`config.mk`:
```
export PLATFORM = asap7
export DESIGN_NAME = wb_fwd_pipe
export DESIGN_NICKNAME = d
export VERILOG_FILES = /design/src/rtl/wb_fwd_pipe.sv
export SDC_FILE = /design/constraint.sdc
export NUM_CORES = 1
export LEC_CHECK = 0
export ABC_AREA = 1
export BUFFER_PORTS_ARGS = -buffer_cell BUFx2_ASAP7_75t_R
export CAP_MARGIN = 5
export CELL_PAD_IN_SITES_DETAIL_PLACEMENT = 1
export CELL_PAD_IN_SITES_GLOBAL_PLACEMENT = 1
export CORE_MARGIN = 1
export CORE_UTILIZATION = 42
export CORNER = TC
export DETAILED_ROUTE_END_ITERATION = 6
export GPL_ROUTABILITY_DRIVEN = 0
export PLACE_DENSITY = 0.89
export RECOVER_POWER = 50
export SYNTH_ARGS = -nofsm -noshare
export SYNTH_HDL_FRONTEND = slang
export SYNTH_SLANG_ARGS = --single-unit
```
`constraint.sdc`:
```
# times in ps, capacitances in fF
create_clock -name clk -period 450 [get_ports clk]
set_input_delay 90 -clock clk [delete_from_list [all_inputs] [get_ports clk]]
set_output_delay 90 -clock clk [all_outputs]
set_load 2 [all_outputs]
```
`src/rtl/wb_fwd_pipe.sv`:
```
// wb_fwd_pipe: write-back tracking pipeline (E/M/W) for the pipelined CPU.
// The destination register and data source of each instruction are resolved
// at issue and carried down the pipe; W drives the GRF write port. The D stage
// gets forwarded rs/rt operands and a stall request on load-use / ALU-use.
//
// Ports:
//   clk, reset            rising-edge clock, async active-high reset
//   issue, flush          D instruction enters E / force a bubble into E
//   dst_sel, wd_sel       destination select / write-data source select
//   rt_addr, rd_addr, pc  D-stage destination candidates and PC
//   e_alu, m_mem          ALU result of E, memory read data of M
//   rs_rd, rt_rd          D-stage source register addresses
//   rs_grf, rt_grf        GRF read data for those sources
//   rs_fwd, rt_fwd        forwarded operands (combinational)
//   stall_req             D must hold, E captures a bubble (combinational)
//   grf_we/addr/wd        GRF write port, straight from W-stage registers
module wb_fwd_pipe #(
  parameter int WIDTH     = 32,
  parameter int AW        = 5,
  parameter int LINK_REG  = 31,
  parameter int PC_OFFSET = 8
) (
  input  logic             clk,
  input  logic             reset,
  input  logic             issue,
  input  logic             flush,
  input  logic [1:0]       dst_sel,
  input  logic [1:0]       wd_sel,
  input  logic [AW-1:0]    rt_addr,
  input  logic [AW-1:0]    rd_addr,
  input  logic [WIDTH-1:0] pc,
  input  logic [WIDTH-1:0] e_alu,
  input  logic [WIDTH-1:0] m_mem,
  input  logic [AW-1:0]    rs_rd,
  input  logic [AW-1:0]    rt_rd,
  input  logic [WIDTH-1:0] rs_grf,
  input  logic [WIDTH-1:0] rt_grf,
  output logic [WIDTH-1:0] rs_fwd,
  output logic [WIDTH-1:0] rt_fwd,
  output logic             stall_req,
  output logic             grf_we,
  output logic [AW-1:0]    grf_addr,
  output logic [WIDTH-1:0] grf_wd
);

  localparam logic [1:0] SEL_ALU  = 2'b00;
  localparam logic [1:0] SEL_MEM  = 2'b01;
  localparam logic [1:0] SEL_NONE = 2'b11;
  localparam logic [1:0] DST_RT   = 2'b00;
  localparam logic [1:0] DST_RD   = 2'b01;
  localparam logic [1:0] DST_LINK = 2'b10;

  // Stage registers. W carries no sel: its data is already final.
  logic             e_valid_r, m_valid_r, w_valid_r;
  logic [AW-1:0]    e_addr_r, m_addr_r, w_addr_r;
  logic [1:0]       e_sel_r, m_sel_r;
  logic [WIDTH-1:0] e_data_r, m_data_r, w_data_r;

  logic [1:0]       e_tnew_s, m_tnew_s;
  logic [AW-1:0]    cap_addr_s;
  logic             cap_valid_s;
  logic [WIDTH-1:0] cap_data_s;
  logic [WIDTH:0]   rs_res_s, rt_res_s;

  // Forwarding lookup: returns {stall, data}. Youngest matching stage wins;
  // a match that is not yet ready (tnew != 0) requests a stall.
  function automatic logic [WIDTH:0] fwd_lookup(
    input logic [AW-1:0]    src,
    input logic [WIDTH-1:0] grf,
    input logic             ev, input logic [AW-1:0] ea,
    input logic [1:0]       et, input logic [WIDTH-1:0] ed,
    input logic             mv, input logic [AW-1:0] ma,
    input logic [1:0]       mt, input logic [WIDTH-1:0] md,
    input logic             wv, input logic [AW-1:0] wa,
    input logic [WIDTH-1:0] wdat
  );
    logic [WIDTH:0] res;
    if (src == {AW{1'b0}}) begin
      res = {1'b0, grf};
    end else if (ev && (ea == src)) begin
      res = {(et != 2'b00), ed};
    end else if (mv && (ma == src)) begin
      res = {(mt != 2'b00), md};
    end else if (wv && (wa == src)) begin
      res = {1'b0, wdat};
    end else begin
      res = {1'b0, grf};
    end
    return res;
  endfunction

  // Tnew per stage: cycles until the carried value is final.
  always_comb begin
    case (e_sel_r)
      SEL_ALU: e_tnew_s = 2'd1;
      SEL_MEM: e_tnew_s = 2'd2;
      default: e_tnew_s = 2'd0;
    endcase
    if (m_sel_r == SEL_MEM) begin
      m_tnew_s = 2'd1;
    end else begin
      m_tnew_s = 2'd0;
    end
  end

  // Operand forwarding and stall request for both D-stage sources.
  always_comb begin
    rs_res_s = fwd_lookup(rs_rd, rs_grf, e_valid_r, e_addr_r, e_tnew_s, e_data_r,
                          m_valid_r, m_addr_r, m_tnew_s, m_data_r,
                          w_valid_r, w_addr_r, w_data_r);
    rt_res_s = fwd_lookup(rt_rd, rt_grf, e_valid_r, e_addr_r, e_tnew_s, e_data_r,
                          m_valid_r, m_addr_r, m_tnew_s, m_data_r,
                          w_valid_r, w_addr_r, w_data_r);
  end

  assign rs_fwd    = rs_res_s[WIDTH-1:0];
  assign rt_fwd    = rt_res_s[WIDTH-1:0];
  assign stall_req = rs_res_s[WIDTH] | rt_res_s[WIDTH];

  // Resolve the destination of the D instruction and decide if E captures it.
  always_comb begin
    case (dst_sel)
      DST_RT:   cap_addr_s = rt_addr;
      DST_RD:   cap_addr_s = rd_addr;
      DST_LINK: cap_addr_s = AW'(LINK_REG);
      default:  cap_addr_s = {AW{1'b0}};
    endcase
    cap_data_s  = pc + WIDTH'(PC_OFFSET);
    cap_valid_s = issue & ~flush & ~stall_req & (dst_sel != SEL_NONE) &
                  (wd_sel != SEL_NONE) & (cap_addr_s != {AW{1'b0}});
  end

  // E stage: captures the issued instruction or a clean bubble.
  always_ff @(posedge clk or posedge reset) begin
    if (reset) begin
      e_valid_r <= 1'b0;
      e_addr_r  <= {AW{1'b0}};
      e_sel_r   <= 2'b00;
      e_data_r  <= {WIDTH{1'b0}};
    end else if (cap_valid_s) begin
      e_valid_r <= 1'b1;
      e_addr_r  <= cap_addr_s;
      e_sel_r   <= wd_sel;
      e_data_r  <= cap_data_s;
    end else begin
      e_valid_r <= 1'b0;
      e_addr_r  <= {AW{1'b0}};
      e_sel_r   <= 2'b00;
      e_data_r  <= {WIDTH{1'b0}};
    end
  end

  // M stage: ALU results are picked up as the instruction leaves E.
  always_ff @(posedge clk or posedge reset) begin
    if (reset) begin
      m_valid_r <= 1'b0;
      m_addr_r  <= {AW{1'b0}};
      m_sel_r   <= 2'b00;
      m_data_r  <= {WIDTH{1'b0}};
    end else begin
      m_valid_r <= e_valid_r;
      m_addr_r  <= e_addr_r;
      m_sel_r   <= e_sel_r;
      m_data_r  <= (e_sel_r == SEL_ALU) ? e_alu : e_data_r;
    end
  end

  // W stage: load data is picked up as the instruction leaves M.
  always_ff @(posedge clk or posedge reset) begin
    if (reset) begin
      w_valid_r <= 1'b0;
      w_addr_r  <= {AW{1'b0}};
      w_data_r  <= {WIDTH{1'b0}};
    end else begin
      w_valid_r <= m_valid_r;
      w_addr_r  <= m_addr_r;
      w_data_r  <= (m_sel_r == SEL_MEM) ? m_mem : m_data_r;
    end
  end

  assign grf_we   = w_valid_r;
  assign grf_addr = w_addr_r;
  assign grf_wd   = w_data_r;

endmodule

```
* Word-level counts from Yosys, hierarchy flattened
Index checks and enable logic that the tools add are counted.
** Cells by class
- Add/subtract/negate cells :: 1
- Equal/unequal tests :: 12
- Mux-type cells :: 17
- Bitwise operators :: 8
- Reductions and logical operators :: 13
** Operator list (number)
- 33-bit 2-to-1 mux :: 6
- 32-bit 2-to-1 mux :: 5
- 32-bit by 4-bit adder with 32-bit output (second input constant) :: 1
- 5-bit equality test :: 6
- 5-bit case mux with 3 select lines :: 1
- 5-bit zero test :: 2
- 2-bit by 1-bit equality test with 1-bit output (second input constant) :: 3
- 1-bit logical AND :: 6
- 1-bit bitwise AND :: 5
- 5-bit 2-to-1 mux :: 1
- 5-bit nonzero test :: 1
- 2-bit zero test :: 2
- 2-bit != test (second input constant) :: 2
- 2-bit case mux with 2 select lines :: 1
- 2-bit nonzero test :: 2
- 2-bit equality test (second input constant) :: 1
- 1-bit 2-to-1 mux :: 2
- 2-bit 2-to-1 mux :: 1
- 1-bit NOT :: 2
- 1-bit bitwise OR :: 1
** Storage, ports and cells
- Bits in registers :: 118
- Bits of input ports :: 188
- Output and inout port bits :: 103
- Word-level logic and storage cells :: 62

* Longest topological paths before layout
Gate-level depths: netlist of run 1.
- Depth after elaboration :: 13
- Depth in mapped cells :: 9
- Mapped depth without buffers :: 9

* Worst setup path after synthesis of run 1
No wires, ideal clock.
- Kind :: input to output
- Start :: in rt_rd[0]
- End :: out rt_fwd[10]
- Arrival time :: 291.2 ps
- Required time :: 360.0 ps
- Setup slack :: 68.8 ps
- Stages on the path :: 9
- Path buffers :: 2
- Path through :: XOR2x2 AND3x1 BUFx2 NAND2x1 BUFx2 NOR2x1 OAI21x1 AOI21x1 OAI21x1
** Between the ends
- Cells in the longest elaborated chain, start to end :: 6
** RTL lines
- start, declared :: RTL line 35 : input logic [AW-1:0] rt_rd,
- 5-bit equality test :: RTL line 84 : end else if (wv && (wa == src)) begin
- 1-bit logical AND :: RTL line 84
- 32-bit 2-to-1 mux :: RTL line 84
- 33-bit 2-to-1 mux :: RTL line 82 : end else if (mv && (ma == src)) begin
- 33-bit 2-to-1 mux :: RTL line 80 : end else if (ev && (ea == src)) begin
- 33-bit 2-to-1 mux (*) :: RTL line 78 : if (src == {AW{1'b0}}) begin
- end, declared :: RTL line 39 : output logic [WIDTH-1:0] rt_fwd,
Mark *: on every way between the ends. The rest lies on a longest branch, timed or not.

* Worst setup path after layout of run 1
- Start :: reg w_addr_r[3], in the netlist grf_addr[3]
- End :: out rt_fwd[31]
** Between the ends
- Cells in the longest elaborated chain, start to end :: 6
** RTL lines
- start, declared :: RTL line 55 : logic [AW-1:0] e_addr_r, m_addr_r, w_addr_r;
- start signal, assigned :: RTL line 172 : w_addr_r <= {AW{1'b0}};
- start signal, assigned :: RTL line 176 : w_addr_r <= m_addr_r;
- 5-bit equality test :: RTL line 84
- 1-bit logical AND :: RTL line 84
- 32-bit 2-to-1 mux :: RTL line 84
- 33-bit 2-to-1 mux :: RTL line 82
- 33-bit 2-to-1 mux :: RTL line 80
- 33-bit 2-to-1 mux :: RTL line 78
Every way passes these cells.

==> impl_metrics.env, run 1 <==
export IMPL_synth_cell_types=25
export IMPL_path_buf_inv=2
export IMPL_layout_nets=1732
export IMPL_insertion_delay_ps=85
export IMPL_slowest_stage="DFFASRHQNx1"
export IMPL_dp_slack_ps=16.0
export IMPL_hold_path_depth=2
export IMPL_crit_chain="XOR2x2 -> AND3x4 -> BUFx10 -> AOI21x1 -> OAI21x1 -> AOI21x1 -> OAI21x1 -> BUFx3"
export IMPL_drive_gt1_frac=0.331
export IMPL_start_kind="register"
export IMPL_yosysWarningCount=1
export IMPL_finalWirelength_mm=4.88
export IMPL_dieArea_um2=413
export IMPL_critPathTopFamily="flip-flops"
export IMPL_fin_crit_ps=489
export IMPL_fin_ws_ps=-39.0
export IMPL_synth_area_per_cell_um2=0.126
export IMPL_fp_row_count=67
export IMPL_hold_viol=0
export IMPL_worstHoldPathType="in -> reg"
export IMPL_synth_comb_area_leader="compound AO/OA/AOI/OAI gates"
export IMPL_postCtsHoldBufs=0
export IMPL_multi_input_area_um2=89.9
export IMPL_grt_max_degree=65
export IMPL_root_buffer="BUFx4"
export IMPL_fin_skew_ps=5.28
export IMPL_ant_nets=0
export IMPL_clk_path_buf_depth=2
export IMPL_arrival_ps=399
export IMPL_area_growth_pct=33.1
export IMPL_post_dp_cell_area_um2=170
export IMPL_cellPowerDensity_nw_per_um2=4640
export IMPL_ys_seq_area_frac=0.317
export IMPL_m2Wirelength_mm=1.66
export IMPL_initial_core_util=0.427
export IMPL_coreArea_um2=330
export IMPL_vias=12455
export IMPL_cts_sinks=118
export IMPL_antenna_cells=0
export IMPL_rr_endpoint="e_data_r[27]"
export IMPL_die_w_um=20.3
export IMPL_synth_xor_area_frac=0.0614
export IMPL_fillers=2441
export IMPL_final_util=0.569
export IMPL_r2r_start="e_addr_r[0]"
export IMPL_area_sequential_um2=44.7
export IMPL_dpl_cell_count=1615
export IMPL_syn_inst=1119
export IMPL_cts_buffers=17
export IMPL_hold_end="e_sel_r[1]"
export IMPL_rrSetupSlack_ps=63
export IMPL_timing_fmax_mhz=2040
export IMPL_cts_tree="done"
export IMPL_worst_ep_required_time_ps=360
export IMPL_dr_wl_m4_um=553
export IMPL_clkTransAtPathRegs_ps=15
export IMPL_via_per_inst=7.37
export IMPL_drc=0
export IMPL_period_share=1.09
export IMPL_dr_max_layer_used="M7"
export IMPL_status="finished with violations"
export IMPL_rsz0062_at_grt="yes"
export IMPL_crit_type="reg -> out"
export IMPL_maxCapViolCount=0
export IMPL_worst_pin_slew_ps=409
export IMPL_grt_pass1_wl_mm=6.96
export IMPL_final_cell_mix="241 x BUFx2, 153 x NAND2x1, 137 x OAI21x1"
export IMPL_grtUsageTotal=0.139
export IMPL_yosys_area_share_adder=0
export IMPL_dp_hpwl_mm=3.30
export IMPL_max_slew_margin=-0.279
export IMPL_grt_pass1_vias=11907
export IMPL_fin_cells=1691
export IMPL_yosys_area_share_simple=0.249
export IMPL_grt_overflow=0
export IMPL_crit_path_max_fanout=32
export IMPL_wl_per_cell_um=2.88
export IMPL_worst_hold_startpoint="wd_sel[1]"
export IMPL_synth_area_um2=141
export IMPL_reg2regPathDepth=10
export IMPL_synth_compound_area_frac=0.306
export IMPL_layout_commonest_cell="BUFx2"
export IMPL_slew_violations=41
export IMPL_m3WireLength_mm=2.36
export IMPL_p_leak_nw=162
export IMPL_ir_worst_vdd_mv=1.98
export IMPL_ys_ff_latch=118
export IMPL_drtIter0Drc=215
export IMPL_io_pins=291
export IMPL_setup_viol=65
export IMPL_p_total_uw=872
export IMPL_drt_pre_antenna_iters=4
export IMPL_die_h_um=20.3
export IMPL_htree_levels=4
export IMPL_port_buffers=290
export IMPL_stdcell_area_um2=188
export IMPL_cp_end_kind="output pin"
export IMPL_critPathMaxStageDelay_ps=75
export IMPL_violations="max-slew violations, negative setup slack"
synthesized netlist by cell type (all sizes together):
master / count / area share
AND2: 9 / 0.0056
AND3: 20 / 0.012
AND4: 7 / 0.0051
AO21: 133 / 0.082
AOI21: 132 / 0.11
BUF: 77 / 0.042
DFFASRHQN: 118 / 0.32
INV: 79 / 0.024
NAND2: 157 / 0.098
NAND3: 9 / 0.011
NOR2: 176 / 0.11
NOR3: 4 / 0.0045
OA21: 1 / 0.00072
OAI21: 137 / 0.11
OR3: 4 / 0.0025
OR5: 1 / 0.00083
TIEHI: 1 / 0.00031
XNOR2: 12 / 0.014
XOR2: 42 / 0.048
routing by layer:
layer / global-route usage / up-vias
M3: 0.282 / 996
M4: 0.0393 / 244
M1: - / 4399
M6: 0 / 5
M2: 0.308 / 6806
M5: 0.0491 / 5
M7: 0 / -
logic make-up (layout without fill, tap and decap cells):
family	after synthesis	in the layout
xor gates and xnor gates	54	54
DFF	118	118
buffers and inverters	156	477
AOI/OAI and AO/OA	403	403
other	1	118
and+or+nand+nor	387	387
how the worst max path moves through the flow:
stage	from	end	slack [ps]	cells after the start
after floorplan	reset	e_addr_r[0]	44	1
after global placement	rs_rd[2]	rs_fwd[31]	16	10
after detailed placement	rs_rd[2]	rs_fwd[31]	16	10
after CTS	grf_addr[3]	rt_fwd[10]	-20	10
after global routing	grf_addr[3]	rt_fwd[0]	-42	8
final	grf_addr[3]	rt_fwd[31]	-39	8
area by class of cell:
type	instances	share of cell area
Inverter	79	0.0191
Tap cell	134	0.0208
Multi-Input combinational cell	844	0.479
Timing Repair Buffer	366	0.189
Clock inverter	10	0.00450
Tie cell	118	0.0275
Sequential cell	118	0.238
Clock buffer	22	0.0222
sequential cells by signal (all words and copies together), names as in the netlist:
name / cells
e_addr_r: 5
e_data_r: 32
e_sel_r: 2
e_valid_r: 1
grf_addr: 5
grf_wd: 32
grf_we: 1
m_addr_r: 5
m_data_r: 32
m_sel_r: 2
m_valid_r: 1
power by group:
| part | leakage (nW) | switching [mW] | internal, mW |
|---|---|---|---|
| clock | 7.09 | 0.147 | 0.199 |
| combinational | 136 | 0.146 | 0.116 |
| sequential | 19.2 | 0.0194 | 0.245 |
| total | 162 | 0.312 | 0.560 |
per-stage QoR:
step                TNS (ps)  hold WS, ps
finish                 -1238         24.5
global route           -1896         19.4
CTS                     -960         21.3
detailed placement         0         51.9
global placement           0         50.9
floorplan                  0         50.2
repair_timing:
| action | 4_1_cts | 5_1_grt |
|---|---|---|
| gates resized for setup | 143 | 83 |
| setup buffers | 18 | 7 |
| setup endpoints to repair | 65 | 65 |
| endpoints found under the hold margin | 0 | 0 |
| gates cloned | 14 | 8 |
| pin swaps | 23 | 71 |
Power figures use the tool's default switching activity.
==> run 2, diff against run 1 <==
--- a/config.mk
+++ b/config.mk
@@ -8,14 +8,14 @@
 export ABC_AREA = 1
 export BUFFER_PORTS_ARGS = -buffer_cell BUFx2_ASAP7_75t_R
 export CAP_MARGIN = 5
-export CELL_PAD_IN_SITES_DETAIL_PLACEMENT = 1
-export CELL_PAD_IN_SITES_GLOBAL_PLACEMENT = 1
+export CELL_PAD_IN_SITES_DETAIL_PLACEMENT = 2
+export CELL_PAD_IN_SITES_GLOBAL_PLACEMENT = 2
 export CORE_MARGIN = 1
-export CORE_UTILIZATION = 42
+export CORE_UTILIZATION = 37
 export CORNER = TC
 export DETAILED_ROUTE_END_ITERATION = 6
 export GPL_ROUTABILITY_DRIVEN = 0
-export PLACE_DENSITY = 0.89
+export PLACE_DENSITY = 0.94
 export RECOVER_POWER = 50
 export SYNTH_ARGS = -nofsm -noshare
 export SYNTH_HDL_FRONTEND = slang
==> constraint.sdc (replaced) <==
# times in ps, capacitances in fF
create_clock -name clk -period 580 [get_ports clk]
set_input_delay 116 -clock clk [delete_from_list [all_inputs] [get_ports clk]]
set_output_delay 116 -clock clk [all_outputs]
set_load 2 [all_outputs]
==> run 2 against run 1 <==
  * The flow finishes with violations (max-capacitance violations, max-slew violations)
  * Clock skew is essentially flat
  * Register-to-register slack better by 54 ps
  * Core utilization shrank 11 points
  * Combinational power down 29%
  * Sequential share of layout area increased by 1.9 points
  * Worst setup slack better by 67 ps
  * Clock-buffer cell count rose by 3
  * Sequential cell count did not move
  * Via count fell by 4.2%
  * Clock power fell by 22%
  * Critical path type unchanged
  * Largest power group unchanged
==> impl_metrics.env, run 2 (same netlist as run 1, synthesis figures left out) <==
export IMPL_slew_violations=109
export IMPL_die_w_um=21.5
export IMPL_htree_levels=4
export IMPL_drive_gt1_frac=0.279
export IMPL_initial_core_util=0.372
export IMPL_vias=11937
export IMPL_critPathTopFamily="buffers and inverters"
export IMPL_worstHoldPathType="in -> reg"
export IMPL_final_cell_mix="296 x BUFx2, 176 x NOR2x1, 156 x NAND2x1"
export IMPL_rrSetupSlack_ps=117
export IMPL_fillers=2584
export IMPL_fin_cells=1655
export IMPL_grt_max_degree=62
export IMPL_crit_path_max_fanout=33
export IMPL_grt_overflow=0
export IMPL_max_slew_margin=-0.652
export IMPL_grtUsageTotal=0.125
export IMPL_ir_worst_vdd_mv=1.55
export IMPL_cts_buffers=17
export IMPL_cts_sinks=118
export IMPL_start_kind="register"
export IMPL_ant_nets=0
export IMPL_arrival_ps=436
export IMPL_p_leak_nw=127
export IMPL_timing_fmax_mhz=1810
export IMPL_hold_viol=0
export IMPL_tns_ps=0
export IMPL_coreArea_um2=379
export IMPL_fp_row_count=72
export IMPL_final_util=0.458
export IMPL_die_h_um=21.5
export IMPL_m3WireLength_mm=2.33
export IMPL_port_buffers=290
export IMPL_period_share=0.952
export IMPL_cp_end_kind="output pin"
export IMPL_slowest_stage="DFFASRHQNx1"
export IMPL_layout_nets=1687
export IMPL_m2Wirelength_mm=1.78
export IMPL_p_total_uw=661
export IMPL_path_common_cell="NAND2x1"
export IMPL_fin_skew_ps=5.24
export IMPL_stdcell_area_um2=174
export IMPL_crit_type="reg -> out"
export IMPL_status="finished with violations"
export IMPL_dr_wl_m4_um=423
export IMPL_path_buf_inv=2
export IMPL_critPathMaxStageDelay_ps=73
export IMPL_io_pins=291
export IMPL_dp_slack_ps=42.0
export IMPL_dp_hpwl_mm=3.64
export IMPL_clk_path_buf_depth=2
export IMPL_finalWirelength_mm=4.73
export IMPL_setup_viol=0
export IMPL_antenna_cells=0
export IMPL_grt_pass1_vias=11823
export IMPL_cts_tree="done"
export IMPL_fin_crit_ps=552
export IMPL_worst_pin_slew_ps=529
export IMPL_grt_pass1_wl_mm=7.01
export IMPL_clkTransAtPathRegs_ps=16
export IMPL_dieArea_um2=463
export IMPL_violations="max-capacitance violations, max-slew violations"
export IMPL_wl_per_cell_um=2.86
export IMPL_cellPowerDensity_nw_per_um2=3810
export IMPL_whs_ps=49.1
export IMPL_root_buffer="BUFx4"
export IMPL_insertion_delay_ps=86
export IMPL_crit_chain="XOR2x2 -> AND3x1 -> NAND2x1 -> BUFx4 -> NOR2x1 -> OAI21x1 -> NAND2x1 -> BUFx2"
export IMPL_drtIter0Drc=160
export IMPL_maxCapViolCount=1
export IMPL_rsz0062_at_grt="no"
export IMPL_fin_ws_ps=27.8
export IMPL_worst_ep_required_time_ps=464
export IMPL_via_per_inst=7.21
export IMPL_post_dp_cell_area_um2=169
export IMPL_postCtsSetupBuffers=0
export IMPL_layout_commonest_cell="BUFx2"
export IMPL_drc=0
export IMPL_dpl_cell_count=1624
export IMPL_area_growth_pct=23.1
export IMPL_drt_pre_antenna_iters=4
## run 2: layer usage
metal  GRT usage  vias up
M1             -     4308
M3         0.256      747
M5        0.0385        2
M4        0.0354      172
M7             0        -
M2         0.279     6708
M6             0        0
## run 2: final timing paths
check | cells after the start | end | startpoint
hold reg to reg | 1 | m_sel_r[0] | e_sel_r[0]
hold / removal | 2 | m_data_r[30] | e_alu[30]
min in group asynchronous | 2 | e_addr_r[3] | reset
setup reg to reg | 8 | e_data_r[6] | m_addr_r[2]
setup / recovery | 8 | stall_req | m_addr_r[2]
max in group asynchronous | 3 | m_sel_r[0] | reset
## run 2: cell type report
class,count,area [um2],area share
inverter,79,3.51,0.0202
timing repair buffer,321,24.2,0.139
clock inverter,6,0.481,0.00277
tap,144,4.20,0.0242
multi-input combinational,844,86.9,0.500
sequential,118,44.7,0.257
tie,118,5.16,0.0297
clock buffer,25,4.52,0.0260
## run 2: what timing repair did
| item | CTS | global route |
|---|---|---|
| gates resized for setup | 0 | 1 |
| hold buffers | 0 | 0 |
| endpoints found under the setup margin | 0 | 1 |
## run 2: power breakdown
part | leakage [nW] | switching (mW) | internal (mW) | total, mW
Sequential | 19.2 | 0.0153 | 0.190 | 0.206
Clock | 7.10 | 0.108 | 0.161 | 0.269
Combinational | 100 | 0.106 | 0.0799 | 0.186
==> run 3, diff against run 2 <==
--- a/config.mk
+++ b/config.mk
@@ -8,10 +8,8 @@
 export ABC_AREA = 1
 export BUFFER_PORTS_ARGS = -buffer_cell BUFx2_ASAP7_75t_R
 export CAP_MARGIN = 5
-export CELL_PAD_IN_SITES_DETAIL_PLACEMENT = 2
-export CELL_PAD_IN_SITES_GLOBAL_PLACEMENT = 2
 export CORE_MARGIN = 1
-export CORE_UTILIZATION = 37
+export CORE_UTILIZATION = 59
 export CORNER = TC
 export DETAILED_ROUTE_END_ITERATION = 6
 export GPL_ROUTABILITY_DRIVEN = 0
==> run 3 against run 2 <==
  * The run still ends with max-capacitance violations, max-slew violations unresolved
  * Global-route usage increased by 2.8 points
  * Non-clock buffer count decreased by 5
  * Register-to-register slack got worse by 8 ps
  * Via count increased by 0.73%
  * Largest cell class unchanged
  * Largest power group unchanged
==> impl_metrics.env, run 3 (same netlist as run 1, synthesis figures left out) <==
export IMPL_insertion_delay_ps=84
export IMPL_area_sequential_um2=44.7
export IMPL_violations="max-capacitance violations, max-slew violations"
export IMPL_wl_per_cell_um=2.38
export IMPL_cts_resized=0
export IMPL_cp_num_cells=8
export IMPL_path_buf_inv=2
export IMPL_crit_chain="XOR2x2 -> AND3x1 -> NAND2x1 -> BUFx3 -> NOR2x1 -> OAI21x1 -> NAND2x1 -> BUFx2"
export IMPL_die_w_um=17.5
export IMPL_vias=12024
export IMPL_dp_hpwl_mm=2.93
export IMPL_worst_pin_slew_ps=644
export IMPL_crit_end="stall_req"
export IMPL_cts_buffers=17
export IMPL_p_total_uw=654
export IMPL_maxCapViolCount=1
export IMPL_dieArea_um2=305
export IMPL_p_leak_nw=126
export IMPL_clkTransAtPathRegs_ps=15
export IMPL_final_util=0.741
export IMPL_ir_worst_vdd_mv=2.17
export IMPL_drive_gt1_frac=0.277
export IMPL_fp_row_count=56
export IMPL_status="finished with violations"
export IMPL_final_cell_mix="294 x BUFx2, 176 x NOR2x1, 156 x NAND2x1"
export IMPL_coreArea_um2=233
export IMPL_crit_type="reg -> out"
export IMPL_slew_violations=75
export IMPL_arrival_ps=446
export IMPL_root_buffer="BUFx4"
export IMPL_crit_start="m_addr_r[0]"
export IMPL_area_growth_pct=22.2
export IMPL_fin_crit_ps=562
export IMPL_via_per_inst=7.43
export IMPL_die_h_um=17.5
export IMPL_p_clk_frac=0.404
export IMPL_fin_skew_ps=4.64
export IMPL_port_buffers=290
export IMPL_htree_levels=4
export IMPL_reg2regPathDepth=8
export IMPL_crit_path_max_fanout=33
export IMPL_grt_pass1_vias=11218
export IMPL_antenna_cells=0
export IMPL_clk_path_buf_depth=2
export IMPL_worst_ep_required_time_ps=464
export IMPL_cp_end_kind="output pin"
export IMPL_drt_pre_antenna_iters=4
export IMPL_power_frac_seq=0.314
export IMPL_grtUsageTotal=0.153
export IMPL_initial_core_util=0.606
export IMPL_r2r_start="m_addr_r[0]"
export IMPL_layout_nets=1682
export IMPL_cts_tree="done"
export IMPL_layout_commonest_cell="BUFx2"
export IMPL_cellPowerDensity_nw_per_um2=3800
export IMPL_drc=0
export IMPL_hold_viol=0
export IMPL_postCtsHoldBufs=0
export IMPL_ant_nets=0
export IMPL_grt_overflow=0
export IMPL_finalWirelength_mm=3.86
export IMPL_dp_slack_ps=46.9
export IMPL_grt_pass1_wl_mm=5.86
export IMPL_rsz0062_at_grt="no"
export IMPL_slowest_stage="BUFx3"
export IMPL_multi_input_area_um2=86.9
export IMPL_path_common_cell="NAND2x1"
export IMPL_rrSetupSlack_ps=110
export IMPL_timing_fmax_mhz=1780
export IMPL_power_share_switching=0.349
export IMPL_setup_viol=0
export IMPL_period_share=0.968
export IMPL_fin_ws_ps=18.3
export IMPL_combPwrFrac=0.282
export IMPL_start_kind="register"
export IMPL_worstHoldPathType="in -> reg"
export IMPL_cts_sinks=118
export IMPL_tns_ps=0
export IMPL_drtIter0Drc=180
export IMPL_fillers=1170
export IMPL_critPathMaxStageDelay_ps=83
export IMPL_critPathTopFamily="buffers and inverters"
export IMPL_postCtsSetupBuffers=0
export IMPL_grt_max_degree=75
export IMPL_power_net_switching_uw=229
export IMPL_internal_power_uw=426
export IMPL_max_slew_margin=-1.01
export IMPL_io_pins=291
export IMPL_rr_endpoint="e_data_r[30]"
run 3: final cells by class:
cell class              instances  area share
repair buffers                316       0.138
tie cells                     118      0.0299
multi-input cells             844       0.504
well taps                     112      0.0189
inverters                      79      0.0204
flip-flops and latches        118       0.259
clock inverters                10     0.00482
clock buffers                  22      0.0244
run 3: power groups by stage:
stage	combinational (mW)	sequential (mW)	clock, mW
finish	0.184	0.205	0.265
global route	0.192	0.206	0.273
CTS	0.184	0.205	0.264
detailed placement	0.183	0.209	0
global placement	0.181	0.208	0
floorplan	0.121	0.206	0
run 3: how the worst min path moves through the flow:
stage,from,endpoint,cells after the start
3_3_place_gp,e_sel_r[0],m_sel_r[0],1
2_1_floorplan,e_sel_r[0],m_sel_r[0],1
6_report,pc[2],e_data_r[2],2
5_1_grt,pc[2],e_data_r[2],2
4_1_cts,pc[2],e_data_r[2],2
3_5_place_dp,e_sel_r[0],m_sel_r[0],1
run 3: metrics by stage:
| stage | cell area, um2 | hold slack, ps | instances |
|---|---|---|---|
| 3_5_place_dp | 168 | 51.3 | 1587 |
| 6_report | 172 | 49.6 | 1619 |
| 5_1_grt | 172 | 43.9 | 1619 |
| 2_1_floorplan | 146 | 50.2 | 1236 |
| 3_3_place_gp | 168 | 51.0 | 1587 |
| 4_1_cts | 173 | 47.2 | 1619 |
run 3: metal layers:
layer | track usage | vias up | routed length (um)
M1 | - | 4299 | -
M2 | 0.331 | 6336 | 1150
M3 | 0.314 | 1175 | 1890
M4 | 0.0466 | 214 | 585
M5 | 0.0554 | 0 | 226
M6 | 0 | 0 | 0
M7 | 0 | - | 0
run 3: worst register-to-register path: stages, from the launching register on:
cell and delay [ps]:
DFFASRHQNx1 72, XOR2x2 37, AND3x1 19, NAND2x1 19
BUFx3 83, NOR2x1 43, OAI21x1 48, NAND3x2 84
AOI21x1 40
